## config.mk

```make
export PLATFORM = ihp-sg13g2
export DESIGN_NAME = icache_direct_mapped
export DESIGN_NICKNAME = d
export VERILOG_FILES = /design/src/rtl/icache_direct_mapped.sv
export SDC_FILE = /design/constraint.sdc
export NUM_CORES = 1
export LEC_CHECK = 0
export BUFFER_PORTS_ARGS = -buffer_cell sg13g2_buf_2
export CAP_MARGIN = 20
export CORE_ASPECT_RATIO = 1.1
export CORE_MARGIN = 30
export CORE_UTILIZATION = 60
export DETAILED_ROUTE_END_ITERATION = 16
export PLACE_DENSITY = 0.77
export SYNTH_ARGS = -nofsm -noshare
export SYNTH_HDL_FRONTEND = slang
export SYNTH_SLANG_ARGS = --single-unit
```

## constraint.sdc

```tcl
create_clock -name CLK -period 3.3 [get_ports CLK]
set_input_delay 0.165 -clock CLK [delete_from_list [all_inputs] [get_ports CLK]]
set_output_delay 0.165 -clock CLK [all_outputs]
set_load 0.05 [all_outputs]
```

## src/rtl/icache_direct_mapped.sv

```systemverilog
// Direct-mapped read-only instruction cache between fetch and the memory controller.
// Hits are combinational. A miss fills one word through iREN/iwait, then hits in the following IDLE cycle.
module icache_direct_mapped #(
    parameter int NSETS  = 16,
    parameter int WORD_W = 32
) (
    input  logic              CLK,
    input  logic              nRST,
    input  logic              imemREN,
    input  logic [WORD_W-1:0] imemaddr,
    output logic              ihit,
    output logic [WORD_W-1:0] imemload,
    output logic              iREN,
    output logic [WORD_W-1:0] iaddr,
    input  logic              iwait,
    input  logic [WORD_W-1:0] iload,
    output logic [31:0]       hit_count,
    output logic [31:0]       miss_count
);
    localparam int IDX_W = $clog2(NSETS);
    localparam int TAG_W = WORD_W - IDX_W - 2;

    typedef enum logic {IDLE, FILL} state_t;

    state_t            state, next_state;
    logic [WORD_W-1:0] miss_addr;
    logic [NSETS-1:0]  valid;
    logic [TAG_W-1:0]  tags [NSETS];
    logic [WORD_W-1:0] data [NSETS];

    logic [IDX_W-1:0]  req_idx, fill_idx;
    logic [TAG_W-1:0]  req_tag, fill_tag;
    logic              miss_start, fill_done;

    assign req_idx  = imemaddr[IDX_W+1:2];
    assign req_tag  = imemaddr[WORD_W-1:IDX_W+2];
    assign fill_idx = miss_addr[IDX_W+1:2];
    assign fill_tag = miss_addr[WORD_W-1:IDX_W+2];

    always_comb begin
        next_state = state;
        ihit       = 1'b0;
        imemload   = '0;
        iREN       = 1'b0;
        iaddr      = '0;
        miss_start = 1'b0;
        fill_done  = 1'b0;
        case (state)
            IDLE: begin
                if (imemREN) begin
                    if (valid[req_idx] && (tags[req_idx] == req_tag)) begin
                        ihit     = 1'b1;
                        imemload = data[req_idx];
                    end else begin
                        miss_start = 1'b1;
                        next_state = FILL;
                    end
                end
            end
            FILL: begin
                iREN  = 1'b1;
                iaddr = miss_addr;
                if (!iwait) begin
                    fill_done  = 1'b1;
                    next_state = IDLE;
                end
            end
            default: next_state = IDLE;
        endcase
    end

    always_ff @(posedge CLK or negedge nRST) begin
        if (!nRST) begin
            state      <= IDLE;
            miss_addr  <= '0;
            valid      <= '0;
            hit_count  <= '0;
            miss_count <= '0;
        end else begin
            state <= next_state;
            if (miss_start) begin
                miss_addr  <= {imemaddr[WORD_W-1:2], imemaddr[1:0] & 2'b00};
                miss_count <= miss_count + 32'd1;
            end
            if (ihit)
                hit_count <= hit_count + 32'd1;
            if (fill_done)
                valid[fill_idx] <= 1'b1;
        end
    end

    // Tag and data arrays carry no reset; the valid bits alone qualify them.
    always_ff @(posedge CLK) begin
        if (fill_done) begin
            tags[fill_idx] <= fill_tag;
            data[fill_idx] <= iload;
        end
    end
endmodule

```

Word-level counts from Yosys, hierarchy flattened

Memory sizes are Yosys's and may differ from the RTL's.
Cells that the tools add are included.
Widths: inputs -> output; s select.

$mul: 0
Add/sub/neg operators: 2
Bitwise gates (word level): 2
Eq/ne operators: 1
Reduce and logical (&&, ||, !) cells: 2
Divide/modulo/power cells: 0
Shifts and indexed selects: 0
Magnitude comparators: 3
Multiplexer cells: 21

Operators by type and width:

| operator              | number |
|---|---|
| $mux 32               | 4 |
| $add 32x1->32 const B | 2 |
| $eq 26x26->1          | 1 |
| $or 16x16->16         | 1 |
| $mux 1                | 14 |
| $lt 4x5->1 const B    | 2 |
| $bmux 1 s4            | 1 |
| $demux 1 s4           | 1 |
| $ge 4x1->1 const B    | 1 |
| $logic_and 1x1->1     | 2 |
| $pmux 1 s2            | 1 |
| $not 1->1             | 1 |

Input port bits: 68
Bits in latches: 0
Bits in registers: 111
Output and inout bits: 130
ROM bits: 0
Memories: 2
Memory bits (writable): 928

Memories:

| memory | depth | bits a word | read ports | clocked after memory_dff | wr ports | line | RTL |
|---|---|---|---|---|---|---|---|
| data   | 16    | 32          | 1          | 0                        | 1        | 29   | `logic [WORD_W-1:0] data [NSETS];` |
| tags   | 16    | 26          | 1          | 0                        | 1        | 28   | `logic [TAG_W-1:0] tags [NSETS];` |

Longest topological paths before layout

Gate-level depths: netlist of the first run.

Depth after elaboration: 6
Depth in mapped cells: 18

Least setup slack after synthesis of the first run

No wires, ideal clock.

Path kind: input to output
Start: input imemaddr[3]
End: output imemload[10]
Stages on the path: 15
Setup slack: 1.065 ns
Data arrival time: 2.070 ns
Cell sequence: buf_8 > buf_16 > buf_8 > mux2_1 > mux4_1 > xor2_1 > o21ai_1 > nand4_1 > nor4_1 > and4_1 > nand4_1 > buf_4 > buf_8 > buf_4 > nor2b_1

Longest elaborated chain between the ends: 6
Elaborated cells on any way between the ends: 9
Classes of those cells: eq/ne: 1; mux: 5; reduce/logical: 1; memory: 2

Ends and longest elaborated chain:

| what                                               | line | RTL |
|---|---|---|
| start: declaration                                 | 10   | `input logic [WORD_W-1:0] imemaddr,` |
| $mem_v2 16x26 / $bmux 1 s4 (equally long branches) | --   |  |
| $eq 26x26->1 / $mux 1 (equally long branches)      | 51   | `if (valid[req_idx] && (tags[req_idx] == req_tag)) begin` |
| $logic_and 1x1->1                                  | 51   |  |
| $mux 32 *                                          | 51   |  |
| $mux 32 *                                          | 50   | `if (imemREN) begin` |
| $mux 32 *                                          | 48   | `case (state)` |
| end: declaration                                   | 12   | `output logic [WORD_W-1:0] imemload,` |

Mark *: on every way between the ends. The rest lies on a longest branch, timed or not. The select of a mux whose other input is x is not followed.

Worst setup path after layout of the first run

Start: input imemaddr[4]
End: output imemload[5]

The elaborated chain is that of the path after synthesis.

==> flow_summary.json, run 1 <==
{
  "power_density_nw_per_um2": 415,
  "leakagePower_nw": 3370,
  "synth_mux_area_share_pct": 31.9,
  "die_width_microns": 426,
  "cpPeakStageDelay_ns": 0.31,
  "slew_violations": 0,
  "yosys.cell_count.top_type": "mux2_1",
  "synthDistinctLibCells": 41,
  "max_freq_mhz": 336,
  "worstRegToRegCells": 7,
  "drv_fanout": 1,
  "clock_skew_ns": 0.00972,
  "startpoint": "imemaddr[4]",
  "holdCritStartpoint": "imemaddr[8]",
  "syn_inst": 3263,
  "grt_max_degree": 17,
  "reg2reg_from": "state",
  "max_cap_violations": 0,
  "clkTransAtPathRegs_ns": 0.02,
  "cts_sinks": 1039,
  "comb_power_share_pct": 14.6,
  "dp_cells": 4479,
  "intPower_mw": 36.2,
  "cp.required_ns": 3.13,
  "ys_ff_latch": 1039,
  "yosysSeqAreaShare_pct": 57.4,
  "nNetsFinal": 4785,
  "wl_microns": 165000,
  "slew-limit-headroom_pct": 63.8,
  "post-route-min-period_ns": 2.98,
  "postSynthAreaPerCell_sq_um": 27.2,
  "synth_compound_area_share_pct": 0.688,
  "synthXorXnorAreaFrac_pct": 1.43,
  "rrSetupSlack_ns": 0.75,
  "drive_gt1_share_pct": 10.5,
  "worstPathCellList": "buf_2, buf_2, buf_1, mux4_1, mux4_1, xor2_1, nand3b_1, nor4_1, and4_1, nand4_1, buf_4, buf_1, buf_1, nor2b_1, buf_2",
  "grt_setup_unrepaired": "false",
  "firstDrtPassIters": 5,
  "viasPerCell": 6.03,
  "pwr-share-seq_pct": 58.5,
  "htree_levels": 5,
  "final.fill_count": 5648,
  "crit_type": "in -> out",
  "dp.final_hpwl_microns": 123000,
  "coreArea_sq_um": 147000,
  "status": "complete, but fails checks",
  "start_kind": "input port",
  "yosysTopAreaCellShare_pct": 57.4,
  "netSwitchingFraction_pct": 18.0,
  "final_cells": 4718,
  "utilization_pct": 72.5,
  "syn_area_sq_um": 88600,
  "dpl_cell_area_sq_um": 97100,
  "synthSimpleGateAreaFrac_pct": 4.15,
  "syn2layout_area_growth_pct": 19.9,
  "critPathBufInv": 7,
  "globalplace.congestion": 0.507,
  "yosys.area.top_type": "dfrbpq_1",
  "holdPathStages": 3,
  "setup_ws_ns": 0.323,
  "diodes": 0,
  "groute.usage.overall_pct": 10.6,
  "hold_viol": 0,
  "period_share_pct": 90.2,
  "synth_warnings": 1,
  "report.power.total_mw": 44.1,
  "critPathTopFamily": "buffers and inverters",
  "setup_viol": 0,
  "antenna_found_initial": 0,
  "violations": "fanout limit",
  "path_max_fanout": 7,
  "row_count": 106,
  "cts_tree": "built",
  "fin_setup_tns_ns": 0,
  "r2r_end": "data[3][20]",
  "ant_nets": 0,
  "cts_resized": 0,
  "io_pins": 198,
  "io_buffers": 193,
  "netlist_top_cells_count": "mux2_1, dfrbpq_1, buf_1",
  "synth_area_leaders": "dfrbpq_1, mux2_1, mux4_1",
  "final_area_sq_um": 106000,
  "drc_errors": 0,
  "endpoint_kind": "output port",
  "hold_path_class": "in -> reg",
  "ys.flop_type": "dfrbpq_1",
  "cts_buffers": 179,
  "grt_pass1_vias": 30900,
  "start_util_pct": 60.5,
  "grt_pass1_wl_microns": 244000,
  "worst_pin_slew_ns": 0.908,
  "dp_slack_ns": 0.263,
  "grt_overflow": 0,
  "finalHoldWorstSlack_ns": 0.0856,
  "die-area_sq_um": 197000,
  "cts-root-buf": "buf_16",
  "synth_comb_area_leader": "multiplexers",
  "slowest_stage": "mux4_1",
  "vias": 28500,
  "cts_buffer_depth": 4,
  "die_h_microns": 463,
  "n_tap_cell": 0,
  "hold_path_end": "miss_addr[8]",
  "worstSkewPairLatency_ns": 0.41,
  "wl_per_cell_microns": 35.0,
  "switchingPower_mw": 7.93,
  "drt_iter0_drc": 1213,
  "arrival_ns": 2.81,
  "clockPowerShare_pct": 26.9,
  "ir_worst_vdd_v": 0.00541
}
[cell type report]
cell class                      instances  area (sq um)  share of cell area, %
Timing Repair Buffer                  710          6320                   5.95
Multi-Input combinational cell       1820         33800                   31.9
Inverter                               37           210                  0.198
Tie cell                              930          6750                   6.35
Clock buffer                          181          8210                   7.73
Sequential cell                      1039         50900                   47.9
Clock inverter                          1          5.44                0.00512
[worst min-delay path, cell delays in order]
cell	delay [ns]
buf_2	0.11
inv_1	0.09
o21ai_1	0.08
[timing repair]
item                                   in CTS  in global routing
setup buffers                               0                  2
endpoints found under the hold margin     112                  0
hold buffers                               55                  0
setup endpoints to repair                   0                  1
[worst max-delay path by stage]
stage | cells past startpoint | slack [ns] | to
after floorplan | 15 | 1.07 | imemload[10]
after global placement | 15 | 0.28 | hit_count[13]
after detailed placement | 16 | 0.26 | hit_count[12]
after CTS | 16 | 0.26 | imemload[5]
after global routing | 16 | 0.03 | imemload[8]
final | 15 | 0.32 | imemload[5]
[power groups by stage]
stage | logic (mW) | registers (mW) | clock network [mW]
after floorplan | 5.26 | 25.2 | 0
after global placement | 6.17 | 25.8 | 0
after detailed placement | 6.31 | 25.9 | 0
after CTS | 6.43 | 25.8 | 11.9
after global routing | 6.92 | 26.2 | 12.3
final | 6.43 | 25.8 | 11.8
[cell usage in the layout, fill, tap and decap left out, types with 51 or more instances in the layout]
| cell | netlist | layout |
|---|---|---|
| buf_1 | 286 | 372 |
| buf_16 | 9 | 181 |
| buf_2 | 24 | 262 |
| dfrbpq_1 | 1039 | 1039 |
| dlygate4sd3_1 | 0 | 55 |
| mux2_1 | 1045 | 1045 |
| mux4_1 | 245 | 245 |
| nor2_1 | 60 | 60 |
| tiehi | 1 | 928 |
| xnor2_1 | 51 | 51 |
[registers in the layout (all words and copies together), names as in the netlist]
signal and flops:
tags 416, valid 16, data 512, state 1, miss_count 32, hit_count 32
miss_addr 30
[kinds of logic after synthesis]
kind of cell    after synthesis
compound gates               59
xor+xnor                     87
buf+inv                     402
flops                      1039
mux                        1290
other cells                   2
simple gates                384
[per-layer routing]
layer   share of wire (%)  global-route usage (%)  vias to the layer above  wire length (microns)
Metal2                 52                    25.1                    13200                  86300
Metal3                 46                    17.9                      366                  76200
Metal1                  -                       -                    14900                      -
Metal5             0.0055                       0                        -                      9
Metal4                1.4                   0.109                        2                   2330
No activity file was read; power rests on OpenSTA's default activity.
==> inputs of run 2 (changes only) <==
ABC_AREA = 1   (was not set)
CORE_MARGIN = 24   (was 30)
==> run 2 against run 1 <==
The run still ends with fanout limit unresolved; clock power is essentially flat; final area grew 3.4%; sequential cell count is the same; setup slack gained 0.023 ns; die area shrank 2.1%; combinational power shrank 6.7%; via count grew 58%; cell count grew 58%; critical path type unchanged; largest power group unchanged.
==> flow_summary.json, run 2 <==
{
  "syn2layout_area_growth_pct": 19.3,
  "clkTransAtPathRegs_ns": 0.02,
  "cp.required_ns": 3.13,
  "start_kind": "input port",
  "endpoint_kind": "output port",
  "max_freq_mhz": 339,
  "reg_top3": "data x512, tags x416",
  "wl_microns": 201000,
  "synth_warnings": 1,
  "ir_worst_vdd_v": 0.0146,
  "cts_tree": "built",
  "final.fill_count": 6836,
  "die_width_microns": 421,
  "dp_slack_ns": 0.170,
  "setup_viol": 0,
  "power_density_nw_per_um2": 397,
  "rrSetupSlack_ns": 0.81,
  "io_pins": 198,
  "reg2reg_from": "miss_count[0]",
  "cts_buffer_depth": 4,
  "synth_area_leaders": "dfrbpq_1, o21ai_1, nand2_1",
  "post-route-min-period_ns": 2.95,
  "cts_sinks": 1039,
  "pwr-share-seq_pct": 59.0,
  "grt_setup_unrepaired": "false",
  "netSwitchingFraction_pct": 21.1,
  "die_h_microns": 459,
  "groute.usage.overall_pct": 13.1,
  "setup_ws_ns": 0.347,
  "layout_common_cells": "o21ai_1, nand2_1, dfrbpq_1",
  "fin_setup_tns_ns": 0,
  "status": "complete, but fails checks",
  "ant_nets": 0,
  "ys.flop_type": "dfrbpq_1",
  "ff_latch_area_sq_um": 50900,
  "finalHoldWorstSlack_ns": 0.0833,
  "cts_setup_buffers": 0,
  "slew_violations": 0,
  "intPower_mw": 34.3,
  "leakagePower_nw": 3350,
  "report.power.total_mw": 43.5,
  "grt_pass1_wl_microns": 304000,
  "yosys.cell_count.top_type": "o21ai_1",
  "htree_levels": 5,
  "grt_pass1_vias": 42700,
  "arrival_ns": 2.79,
  "max_cap_violations": 0,
  "n_tap_cell": 0,
  "path_max_fanout": 8,
  "start_util_pct": 60.4,
  "slew-limit-headroom_pct": 63.5,
  "hold_path_class": "in -> reg",
  "syn_inst": 5872,
  "firstDrtPassIters": 7,
  "hold_viol": 0,
  "clock_skew_ns": 0.0154,
  "clockPowerShare_pct": 27.3,
  "final_common_cell": "o21ai_1",
  "coreArea_sq_um": 152000,
  "comb_power_share_pct": 13.8,
  "grt_max_degree": 17,
  "endpoint": "imemload[15]",
  "row_count": 108,
  "viasPerCell": 6.02,
  "crit_type": "in -> out",
  "worst_pin_slew_ns": 0.916,
  "drt_iter0_drc": 3136,
  "multi_input_area_sq_um": 33300,
  "violations": "fanout limit",
  "drc_errors": 0,
  "antenna_found_initial": 0,
  "vias": 44900,
  "cts-root-buf": "buf_16",
  "ys_ff_latch": 1039,
  "yosysTopAreaCellShare_pct": 55.3,
  "io_buffers": 193,
  "drive_gt1_share_pct": 6.25,
  "syn_area_sq_um": 92000,
  "largest_register_ffs": 512,
  "regMostFlops": "data",
  "worstSkewPairLatency_ns": 0.41,
  "worstRegToRegCells": 14,
  "yosys.area.top_type": "dfrbpq_1",
  "globalplace.congestion": 0.510,
  "dp.final_hpwl_microns": 151000,
  "r2r_end": "miss_count[31]",
  "die-area_sq_um": 193000,
  "cts_buffers": 179,
  "grt_overflow": 0,
  "synthDistinctLibCells": 37,
  "wl_per_cell_microns": 26.9,
  "startpoint": "imemaddr[2]",
  "period_share_pct": 89.5,
  "nNetsFinal": 7537,
  "yosysSeqAreaShare_pct": 55.3,
  "switchingPower_mw": 9.20,
  "diodes": 0,
  "drv_fanout": 1,
  "postSynthAreaPerCell_sq_um": 15.7,
  "netlist_top_cells_count": "o21ai_1, nand2_1, dfrbpq_1"
}
-- run 2: cell type report --
type,count,share of cell area [%]
Multi-Input combinational cell,3873,30.4
Tie cell,930,6.15
Timing Repair Buffer,1011,7.46
Sequential cell,1039,46.4
Inverter,435,2.18
Clock inverter,1,0.00496
Clock buffer,181,7.48
-- run 2: worst max-delay path: stages --
cell	delay, ns
buf_2	0.17
buf_1	0.21
buf_1	0.22
buf_1	0.17
a21oi_1	0.05
o21ai_1	0.05
nand3_1	0.10
nand3_1	0.06
nand2_1	0.12
xnor2_1	0.19
nand2_1	0.08
nor2_1	0.08
nand3b_1	0.11
nor2_2	0.15
inv_1	0.07
nor2_2	0.07
inv_2	0.13
buf_4	0.13
buf_1	0.14
nor2b_1	0.10
buf_2	0.17
-- run 2: timing repair --
item | 4_1_cts | 5_1_grt
endpoints found under the hold margin | 65 | 0
resized for setup | 0 | 3
hold buffers | 45 | 0
setup endpoints to repair | 0 | 18
-- run 2: power groups by stage --
stage / registers (mW) / clock network (mW) / logic, mW
after floorplan: 25.3 / 0 / 4.45
after global placement: 25.6 / 0 / 5.48
after detailed placement: 25.7 / 0 / 5.79
after CTS: 25.7 / 11.9 / 5.91
after global routing: 26.0 / 12.3 / 6.78
final: 25.7 / 11.9 / 6.00
-- run 2: how the worst min path moves through the flow --
stage                     cells past startpoint        start      endpoint  slack (ns)
after floorplan                               0         nRST  hit_count[0]        0.26
after global placement                        2   data[4][9]    data[4][9]        0.27
after detailed placement                      2  data[10][3]   data[10][3]        0.28
after CTS                                     3    iload[12]   data[5][12]       0.002
after global routing                          3    iload[12]   data[5][12]       0.004
final                                         3    iload[12]   data[5][12]        0.08
-- run 2: cells by family after synthesis --
kind of cell / synth area share [%]
AO/OA/AOI/OAI: 17.0
XOR/XNOR: 0.915
buffers and inverters: 8.45
flip-flops: 55.3
multiplexers: 0.335
other: 0.0158
AND/OR/NAND/NOR: 18.0
-- run 2: stage by stage --
step           util, %  area, sq um  instances
5_1_grt           72.1       110000       7470
3_5_place_dp      66.2       101000       7243
6_report          72.1       110000       7470
3_3_place_gp      66.2       101000       7243
2_1_floorplan        -        98800       6800
4_1_cts           72.1       110000       7470
-- run 2: metal layers --
layer | global-route usage (%) | vias up | wire length, microns
Metal1 | - | 22400 | -
Metal3 | 19.3 | 1859 | 81900
Metal4 | 0.357 | 16 | 13200
Metal2 | 34.4 | 20700 | 106000
Metal5 | 0 | - | 124
==> inputs of run 3 (changes only) <==
BUFFER_PORTS_ARGS = -buffer_cell sg13g2_buf_4   (was -buffer_cell sg13g2_buf_2)
==> run 3 against run 2 <==
The run still ends with fanout limit unresolved; die area unchanged; final area up 1.2%; register-to-register slack worse by 0.02 ns; setup slack worse by 0.070 ns; hold slack worse by 0.0088 ns; total power up 0.15%; clock-buffer cell count unchanged.
==> flow_summary.json, run 3 (same netlist as run 2, synthesis figures left out) <==
{
  "status": "complete, but fails checks",
  "violations": "fanout limit",
  "layout_common_cells": "o21ai_1, nand2_1, dfrbpq_1",
  "wl_per_cell_microns": 27.0,
  "start_util_pct": 60.4,
  "start_kind": "input port",
  "critPathTopFamily": "buffers and inverters",
  "row_count": 108,
  "n_tap_cell": 0,
  "antenna_found_initial": 0,
  "endpoint_kind": "output port",
  "grt_overflow": 0,
  "grt_setup_unrepaired": "false",
  "final.fill_count": 6805,
  "drive_gt1_share_pct": 6.32,
  "slowest_stage": "buf_1",
  "ir_worst_vdd_v": 0.0195,
  "leakagePower_nw": 3290,
  "crit_top_cell": "buf_1",
  "max_cap_violations": 0,
  "syn2layout_area_growth_pct": 20.8,
  "cts_buffers": 179,
  "dp.final_hpwl_microns": 152000,
  "max_freq_mhz": 331,
  "post-route-min-period_ns": 3.02,
  "htree_levels": 5,
  "die-area_sq_um": 193000,
  "hold_viol": 0,
  "power_density_nw_per_um2": 392,
  "clkTransAtPathRegs_ns": 0.02,
  "io_buffers": 193,
  "slew-limit-headroom_pct": 63.0,
  "firstDrtPassIters": 5,
  "grt_pass1_vias": 43100,
  "hold_path_class": "in -> reg",
  "wl_microns": 202000,
  "dp_cells": 7245,
  "regMostFlops": "data",
  "ant_nets": 0,
  "cpPeakStageDelay_ns": 0.20,
  "period_share_pct": 91.6,
  "worstPathCellList": "buf_4, buf_4, buf_1, buf_1, buf_1, o21ai_1, nand3_1, nand3_1, nand3_1, inv_1, nor2_1, nand2b_1, nor3_2, nand2_1, nor2_2, inv_1, nor2_2, inv_4, buf_1, buf_1, nor2b_1, buf_4",
  "slew_violations": 0,
  "die_width_microns": 421,
  "final_common_cell": "o21ai_1",
  "cp.required_ns": 3.13,
  "setup_viol": 0,
  "arrival_ns": 2.86,
  "worst_pin_slew_ns": 0.929,
  "grt_max_degree": 17,
  "reg_top3": "data x512, tags x416",
  "cts_sinks": 1039,
  "clock_skew_ns": 0.0174,
  "io_pins": 198,
  "critPathBufInv": 11,
  "nNetsFinal": 7550,
  "drv_fanout": 1,
  "cts_tree": "built",
  "diodes": 0,
  "final_cells": 7483,
  "coreArea_sq_um": 152000,
  "grt_pass1_wl_microns": 307000,
  "worstSkewPairLatency_ns": 0.41,
  "viasPerCell": 5.98,
  "path_max_fanout": 8,
  "largest_register_ffs": 512,
  "vias": 44800,
  "die_h_microns": 459,
  "cts_buffer_depth": 4,
  "fin_setup_tns_ns": 0,
  "globalplace.congestion": 0.518,
  "crit_type": "in -> out",
  "drt_iter0_drc": 3028,
  "drc_errors": 0,
  "groute.usage.overall_pct": 13.3,
  "cts-root-buf": "buf_16"
}
[run 3: tightest hold or removal path, cell delays in order]
cell     delay (ns)
buf_4          0.06
inv_1          0.12
o21ai_1        0.09
[run 3: layout make-up]
| type | count | area [sq um] | area share [%] |
|---|---|---|---|
| sequential | 1039 | 50900 | 45.8 |
| timing repair buffer | 1024 | 9530 | 8.58 |
| inverter | 435 | 2400 | 2.16 |
| tie | 930 | 6750 | 6.07 |
| clock inverter | 1 | 5.44 | 0.00490 |
| clock buffer | 181 | 8210 | 7.39 |
| multi-input combinational | 3873 | 33300 | 30.0 |
[run 3: worst paths after layout]
path                                    start        endpoint  slack (ns)  cells after the start
worst max-delay path              imemaddr[4]     imemload[7]        0.28                     22
worst min-delay path                iload[27]    data[10][27]        0.07                      3
worst max register to register  miss_count[0]  miss_count[30]        0.79                     15
worst min register to register    data[10][7]     data[10][7]        0.28                      2
max in group asynchronous                nRST  miss_count[21]        1.99                      6
min in group asynchronous                nRST   miss_count[0]        0.36                      2
[run 3: per-stage QoR]
stage | util (%) | area, sq um | hold slack, ns | total power, mW | setup WS, ns
final | 73.0 | 111000 | 0.0745 | 43.6 | 0.277
after global routing | 73.0 | 111000 | 0.0131 | 45.2 | 0.0220
after CTS | 73.0 | 111000 | 0.00839 | 43.5 | 0.238
after detailed placement | 67.0 | 102000 | 0.276 | 31.6 | 0.219
after global placement | 67.0 | 102000 | 0.275 | 31.2 | 0.282
after floorplan | - | 98800 | 0.262 | 29.7 | 1.03
[run 3: where the power goes]
part	switching, mW	internal, mW
clock	3.88	7.98
sequential	1.72	23.9
combinational	3.60	2.48
[run 3: metal layers]
layer / track usage (%) / vias to the layer above / wire length (microns)
Metal4: 0.600 / 10 / 12800
Metal2: 34.5 / 20600 / 107000
Metal1: - / 22400 / -
Metal3: 19.5 / 1700 / 81900
Metal5: 0 / - / 80
[run 3: timing repair]
item,in CTS,in global routing
endpoints found under the setup margin,0,8
hold buffers,54,2
gates resized for setup,0,6
setup buffers,0,0
endpoints found under the hold margin,82,4
